[config.mk]
export PLATFORM = ihp-sg13g2
export DESIGN_NAME = alu_op_sequencer
export DESIGN_NICKNAME = d
export VERILOG_FILES = /design/src/rtl/alu_seq_pkg.sv /design/src/rtl/alu_op_sequencer.sv
export SDC_FILE = /design/constraint.sdc
export NUM_CORES = 1
export LEC_CHECK = 0
export BUFFER_PORTS_ARGS = -buffer_cell sg13g2_buf_2
export CAP_MARGIN = 20
export CELL_PAD_IN_SITES_DETAIL_PLACEMENT = 1
export CELL_PAD_IN_SITES_GLOBAL_PLACEMENT = 2
export CORE_ASPECT_RATIO = 1.4
export CORE_MARGIN = 22
export CORE_UTILIZATION = 40
export CTS_CLUSTER_SIZE = 6
export DETAILED_ROUTE_END_ITERATION = 7
export MAX_ROUTING_LAYER = Metal4
export PLACE_DENSITY_LB_ADDON = 0.1
export SLEW_MARGIN = 15
export SYNTH_ARGS = -nofsm -noshare
export SYNTH_HDL_FRONTEND = slang
export SYNTH_SLANG_ARGS = --single-unit
[constraint.sdc]
create_clock -name Clock -period 2.4 [get_ports Clock]
set_clock_uncertainty 0.2 [all_clocks]
set_input_delay 0.12 -clock Clock [delete_from_list [all_inputs] [get_ports Clock]]
set_output_delay 0.12 -clock Clock [all_outputs]
set_load 0.1 [all_outputs]
[src/rtl/alu_seq_pkg.sv]
// rtl/alu_seq_pkg.sv - shared encodings and state type for the ALU op sequencer
package alu_seq_pkg;

  localparam int WIDTH_DEFAULT = 16;

  // Requester command encodings (110/111 are invalid)
  localparam logic [2:0] CMD_AND = 3'b000;
  localparam logic [2:0] CMD_OR  = 3'b001;
  localparam logic [2:0] CMD_XOR = 3'b010;
  localparam logic [2:0] CMD_ADD = 3'b011;
  localparam logic [2:0] CMD_SUB = 3'b100;
  localparam logic [2:0] CMD_MUL = 3'b101;

  // ALU function-select encodings
  localparam logic [2:0] ALU_AND = 3'b000;
  localparam logic [2:0] ALU_OR  = 3'b001;
  localparam logic [2:0] ALU_XOR = 3'b010;
  localparam logic [2:0] ALU_ADD = 3'b011;

  typedef enum logic [1:0] {
    ST_IDLE = 2'd0,
    ST_EXEC = 2'd1,
    ST_MUL  = 2'd2,
    ST_DONE = 2'd3
  } state_e;

  // True for commands whose carry flag comes from the adder
  function automatic logic is_arith(input logic [2:0] cmd);
    return (cmd == CMD_ADD) || (cmd == CMD_SUB);
  endfunction

endpackage

[src/rtl/alu_op_sequencer.sv]
// rtl/alu_op_sequencer.sv - multi-cycle controller sequencing a shared ALU for one requester
module alu_op_sequencer
  import alu_seq_pkg::*;
#(
  parameter int WIDTH = WIDTH_DEFAULT
) (
  input  logic             Clock,
  input  logic             Reset,
  input  logic             Start,
  input  logic [2:0]       Cmd,
  input  logic [WIDTH-1:0] OpA,
  input  logic [WIDTH-1:0] OpB,
  output logic             Busy,
  output logic             Done,
  output logic [WIDTH-1:0] Result,
  output logic             CarryOut,
  output logic [WIDTH-1:0] AluA,
  output logic [WIDTH-1:0] AluB,
  output logic             AluBInvert,
  output logic             AluCIN,
  output logic [2:0]       AluOp,
  input  logic [WIDTH-1:0] AluResult,
  input  logic             AluCarry
);

  state_e           state;
  logic [2:0]       cmd_reg;
  logic [WIDTH-1:0] a_reg;
  logic [WIDTH-1:0] b_reg;
  logic [WIDTH-1:0] acc;
  logic [WIDTH-1:0] mcand;
  logic [WIDTH-1:0] mplier;
  logic [3:0]       iter;
  logic             sticky;

  // ALU controls are a pure decode of the current state and operand registers,
  // so they are stable for the whole driving cycle and zero outside EXEC/MUL.
  always_comb begin
    AluA       = '0;
    AluB       = '0;
    AluOp      = ALU_AND;
    AluBInvert = 1'b0;
    AluCIN     = 1'b0;
    case (state)
      ST_EXEC: begin
        AluA = a_reg;
        AluB = b_reg;
        case (cmd_reg)
          CMD_AND: AluOp = ALU_AND;
          CMD_OR:  AluOp = ALU_OR;
          CMD_XOR: AluOp = ALU_XOR;
          CMD_ADD: AluOp = ALU_ADD;
          CMD_SUB: begin
            AluOp      = ALU_ADD;
            AluBInvert = 1'b1;
            AluCIN     = 1'b1;
          end
          default: AluOp = ALU_AND;
        endcase
      end
      ST_MUL: begin
        AluOp = ALU_ADD;
        AluA  = acc;
        AluB  = mplier[0] ? mcand : '0;
      end
      default: begin
        AluOp = ALU_AND;
      end
    endcase
  end

  // Control FSM plus operand/accumulator registers; Busy and Done are registered
  // so they change on the same edge as the state they describe.
  always_ff @(posedge Clock) begin
    if (Reset) begin
      state    <= ST_IDLE;
      cmd_reg  <= '0;
      a_reg    <= '0;
      b_reg    <= '0;
      acc      <= '0;
      mcand    <= '0;
      mplier   <= '0;
      iter     <= '0;
      sticky   <= 1'b0;
      Busy     <= 1'b0;
      Done     <= 1'b0;
      Result   <= '0;
      CarryOut <= 1'b0;
    end else begin
      case (state)
        ST_IDLE: begin
          if (Start) begin
            cmd_reg <= Cmd;
            a_reg   <= OpA;
            b_reg   <= OpB;
            Busy    <= 1'b1;
            if (Cmd <= CMD_SUB) begin
              state <= ST_EXEC;
            end else if (Cmd == CMD_MUL) begin
              acc    <= '0;
              mcand  <= OpA;
              mplier <= OpB;
              iter   <= 4'd0;
              sticky <= 1'b0;
              state  <= ST_MUL;
            end else begin
              // Invalid command: complete immediately with a zero result
              Result   <= '0;
              CarryOut <= 1'b0;
              Done     <= 1'b1;
              state    <= ST_DONE;
            end
          end
        end

        ST_EXEC: begin
          Result   <= AluResult;
          CarryOut <= is_arith(cmd_reg) ? AluCarry : 1'b0;
          Done     <= 1'b1;
          state    <= ST_DONE;
        end

        ST_MUL: begin
          acc    <= AluResult;
          sticky <= sticky | AluCarry;
          mcand  <= mcand << 1;
          mplier <= mplier >> 1;
          iter   <= iter + 4'd1;
          // All 16 iterations always run; no early exit on a zero multiplier
          if (iter == 4'd15) begin
            Result   <= AluResult;
            CarryOut <= sticky | AluCarry;
            Done     <= 1'b1;
            state    <= ST_DONE;
          end
        end

        ST_DONE: begin
          Done  <= 1'b0;
          Busy  <= 1'b0;
          state <= ST_IDLE;
        end

        default: begin
          state <= ST_IDLE;
          Busy  <= 1'b0;
          Done  <= 1'b0;
        end
      endcase
    end
  end

endmodule

# After elaboration in Yosys (flattened, before gate mapping)
# Index checks and enable logic that the tools add are counted.
# totals
regBits	109
input_bits	55
out_inout_bits	56
# classes
order_cmp	1
mux	50
add_sub_neg	1
n_reduce_logical	12
eq_ne	14
bitwise_logic	1
# op_table
operator	count
$mux W16	14
$pmux W16 S2	5
$pmux W16 S3	1
$mux W1	16
$mux W4	3
$ne A2 B2 Y1 const B	5
$pmux W2 S4	1
$pmux W4 S2	1
$reduce_and A4 Y1	2
$eq A3 B2 Y1 const B	2
$eq A3 B3 Y1 const B	2
$mux W2	3
$pmux W2 S3	1
$pmux W3 S2	1
$reduce_and A2 Y1	3
$reduce_and A5 Y1	1
$add A4 B1 Y4 const B	1
$eq A2 B2 Y1 const B	2
$eq A4 B4 Y1 const B	1
$pmux W1 S2	2
$pmux W1 S4	1
$reduce_bool A2 Y1	2
$eq A3 B1 Y1 const B	1
$le A3 B3 Y1 const B	1
other kinds (7)	7

# Logic depth before layout (Yosys ltp)
# logic_depth
depth_word	5
depth_mapped	8
depth_no_buf	4

# Worst setup path before layout
# No wires, ideal clock.
# synth_timing
kind	register to output
start	register state[0]
end	output AluCIN
required_ns	2.080
t_arrival_ns	1.388
path_slack_ns	0.692
stages_incl_launch_ff	6
cell_sequence	dfrbpq_1 > nor2b_1 > buf_4 > buf_2 > and2_1 > buf_1
# synth_via
elab_chain_len	2
# synth_rtl
item	line	source
start: declaration	alu_op_sequencer.sv:26	state_e state;
start signal: assignment	alu_op_sequencer.sv:76	state <= ST_IDLE;
start signal: assignment	alu_op_sequencer.sv:98	state <= ST_EXEC;
start signal: assignment	alu_op_sequencer.sv:105	state <= ST_MUL;
$eq A2 B1 Y1	-	
$mux W1	-	
end: declaration	alu_op_sequencer.sv:20	output logic AluCIN,
# No other way between the ends.

# Final worst setup path
# layout_timing
start	register state[0]
end	output AluA[7]
# layout_via
elab_chain_len	2
# layout_rtl
item	line	source
$eq A2 B2 Y1 or $eq A2 B1 Y1 (tied branches)	alu_op_sequencer.sv:44	case (state)
$pmux W16 S2 *	alu_op_sequencer.sv:44	
end: declaration	alu_op_sequencer.sv:17	output logic [WIDTH-1:0] AluA,
# Every way passes the cells marked *; elsewhere a longest branch is shown, timed or not.

==> summary.txt <==
Timing
  – Fin. max-slew vios: 0
  – Rel. slew slack: 88.84%
  – Setup_tns: 0 ns
  – Hold Vio Cnt, Final: 0
  – Worst-margin pin slew: 0.2798 ns
  – Final min period: approximately 2.0 ns
  – Final period utilization: ~80%
  – Max Fclk: 505.5 MHz
  – Count of final setup violators: 0
  – RSZ-0062 raised after global routing: false
  – Max-fanout violation count: 1
  – Worst hold slack: 0.1007 ns

Floorplan
  – # IOs: 111
  – Core Box Area: 0.02586 mm²
  – Initial Utilization: 40.86%
  – # Taps: 0
  – DIE AREA: 0.04285 mm²
  – Die H: roughly 240 µm
  – Std cell rows: 50
  – Die width: 181.3 µm

Clock network
  – Sink Count: roughly 110
  – Clock latency on the worst-skew pair: 0.31 ns
  – Inserted Clock Buffers: 17
  – Clock buffer depth: 2
  – Clock transition at path regs: ~0.03 ns
  – Htree depth: 4
  – Clk root buf: buf_8
  – CTS tree: built

Logic synthesis
  – Ys flop type: dfrbpq_1
  – Synth Register Bits: 109
  – Sequential fraction of the synthesis area: 50.56%
  – Yosys warning total: 1
  – Average size of a mapped cell: roughly 16 µm²
  – Netlist cell types: 31
  – Post-Syn Instances: about 670
  – Mapped Area: between 0.01 and 0.015 mm²

Setup path
  – Max Fanout on Critical Path: 8
  – CP Launch Type: flip-flop
  – Crit path capture type: output pin
  – Reg-to-Reg End: Result[4]$_SDFFE_PP0P_
  – Arrival @ worst endpoint: ~1.7 ns
  – R2R Path Start: state[0]$_SDFFE_PP0P_
  – Crit path kind: reg -> out
  – R2R setup slack: 0.47 ns
  – Register-to-Register Path Depth: 8
  – WP data required: between 2 and 2.5 ns

Run status
  – Outcome: complete, but fails checks
  – Failing checks: fanout limit

Drt
  – Drt via density: 5.658
  – DR vias: between 5,000 and 6,000
  – Iter 0 DRT Violations: 223
  – WL per Instance: 27.03 µm
  – DRC Markers: 0
  – Final ANT Viol Nets: 0
  – Pre-antenna DRT Iters: 4
  – Routed WL: 26,380 µm

GRT
  – Total GRT Usage: 11.83%
  – First-pass GRT wire length: 41,070 µm
  – Vias in the first global route: between 5,000 and 6,000
  – Global route total overflow: 0
  – Largest net degree at the start of global routing: 17
  – Initial antenna violation count: 0

Min path
  – Hold worst-path end: b_reg[5]$_SDFFE_PP0P_
  – Worst hold path depth: 2
  – Min-Delay Path Class: reg -> reg
  – Hold path start: b_reg[5]$_SDFFE_PP0P_

Pwr
  – PD cells: roughly 360 mW/mm²
  – Combinational share of power: 13.2%
  – Net switching power: 0.001031 W
  – Peak VDD IR: 6402 µV
  – Leak: 750.5 nW
  – Net Sw Frac: roughly a fifth
  – Sequential Power Share: approximately 55%
  – Internal: 0.003850 W
  – Clock power frac: 31.4%

Placed design
  – Hpwl dp: 21,130 µm
  – PortBufs: 109
  – RePlAce Congestion: 0.6928

Cells and area
  – Share of post-route cells with drive strength above 1: 16.29%
  – Final core utilization: 53.04%
  – Area grow syn2layout: 29.82%
  – N_diodes: 0
  – Nets@finish: between 1,000 and 1,500

Job
  – Max Cap Viol: 0
## power groups by stage
stage               clock network [W]  logic (W)  registers, W
floorplan                           0   0.000396       0.00277
global placement                    0   0.000575       0.00272
detailed placement                  0   0.000586       0.00273
CTS                           0.00156   0.000644       0.00270
global route                  0.00162   0.000704       0.00271
finish                        0.00153   0.000645       0.00270
## synthesized netlist by cell type, types with 2 or more instances
master / count / area (µm²)
nand2_1: 115 / 834.6
a21oi_1: 112 / 1016
dfrbpq_1: 109 / 5340
inv_1: 64 / 348.4
o21ai_1: 37 / 335.7
nand3_1: 36 / 326.6
a22oi_1: 35 / 379.7
nor4_1: 30 / 326.6
buf_1: 28 / 203.2
a21oi_2: 26 / 377.4
buf_8: 17 / 401.0
buf_2: 13 / 117.9
buf_4: 11 / 159.7
and2_1: 7 / 63.50
nor2b_1: 7 / 63.50
nor2_1: 4 / 29.03
nand2b_1: 3 / 27.22
nor3_1: 3 / 27.22
a221oi_1: 2 / 29.03
or2_1: 2 / 18.14
## per-layer routing
metal | global-route usage [%] | vias up | wire [µm] | share of wire, %
Metal2 | 24.03 | 2590 | 15400 | 58
Metal1 | - | 2867 | - | -
Metal5 | - | - | 0 | 0
Metal4 | 0 | 0 | 423 | 1.6
Metal3 | 11.56 | 65 | 10560 | 40
## kinds of logic after synthesis
family                 count (synthesis)  share of synthesized area, %
other                                  2                        0.1374
AND/OR/NAND/NOR                      213                         16.99
buffers and inverters                133                         11.65
AO/OA/AOI/OAI                        213                         20.36
XOR/XNOR                               1                        0.1374
multiplexers                           1                        0.1718
flip-flops                           109                         50.56
## worst max-delay path, stage by stage, from the launching register on
cell and delay, ns:
dfrbpq_1 0.26, buf_1 0.15, nor2b_1 0.19, buf_2 0.17
buf_1 0.20, a22oi_1 0.10, inv_1 0.06, buf_2 0.22
## through the flow
step	total power (W)	instance area (µm²)	cells	setup WS, ns
floorplan	0.003165	11350	780	0.6919
global placement	0.003298	12050	901	0.7625
detailed placement	0.003314	12050	901	0.7169
CTS	0.004911	13710	976	0.4035
global route	0.005043	13710	976	0.2463
finish	0.004882	13710	976	0.4217
## placed cells by master, fill, tap and decap left out, drive strengths merged, types with 3 or more instances in the layout
| cell | synthesis | final |
|---|---|---|
| buf | 69 | 207 |
| a21oi | 138 | 138 |
| nand2 | 116 | 116 |
| dfrbpq | 109 | 109 |
| tiehi | 1 | 109 |
| inv | 64 | 67 |
| dlygate4sd3 | 0 | 55 |
| o21ai | 37 | 37 |
| nand3 | 36 | 36 |
| a22oi | 35 | 35 |
| nor4 | 30 | 30 |
| nor2b | 8 | 8 |
| and2 | 7 | 7 |
| nor2 | 4 | 4 |
| nand2b | 3 | 3 |
| nor3 | 3 | 3 |
## worst max path at each step
| stage | startpoint | to | cells after the start |
|---|---|---|---|
| after detailed placement | state[0]$_SDFFE_PP0P_ | a_reg[9]$_SDFFE_PP0P_ | 7 |
| after floorplan | state[0]$_SDFFE_PP0P_ | AluCIN | 5 |
| final | state[0]$_SDFFE_PP0P_ | AluA[7] | 7 |
| after global placement | state[0]$_SDFFE_PP0P_ | mcand[12]$_SDFFE_PP0P_ | 7 |
| after CTS | state[0]$_SDFFE_PP0P_ | AluA[7] | 7 |
| after global routing | state[0]$_SDFFE_PP0P_ | AluA[9] | 7 |
## layout make-up
| class | instances | area (µm²) |
|---|---|---|
| sequential | 109 | 5340 |
| timing repair buffer | 245 | 2482 |
| clock inverter | 3 | 16.33 |
| tie | 110 | 798.3 |
| fill | 1774 | 12140 |
| clock buffer | 17 | 749.3 |
| multi-input combinational | 428 | 3979 |
| inverter | 64 | 348.4 |
## what timing repair did
action                    CTS  global route
setup buffers               0             0
hold buffers               55             0
hold endpoints to repair  105             0
gates resized for setup     0             0
Power figures use the tool's default switching activity.
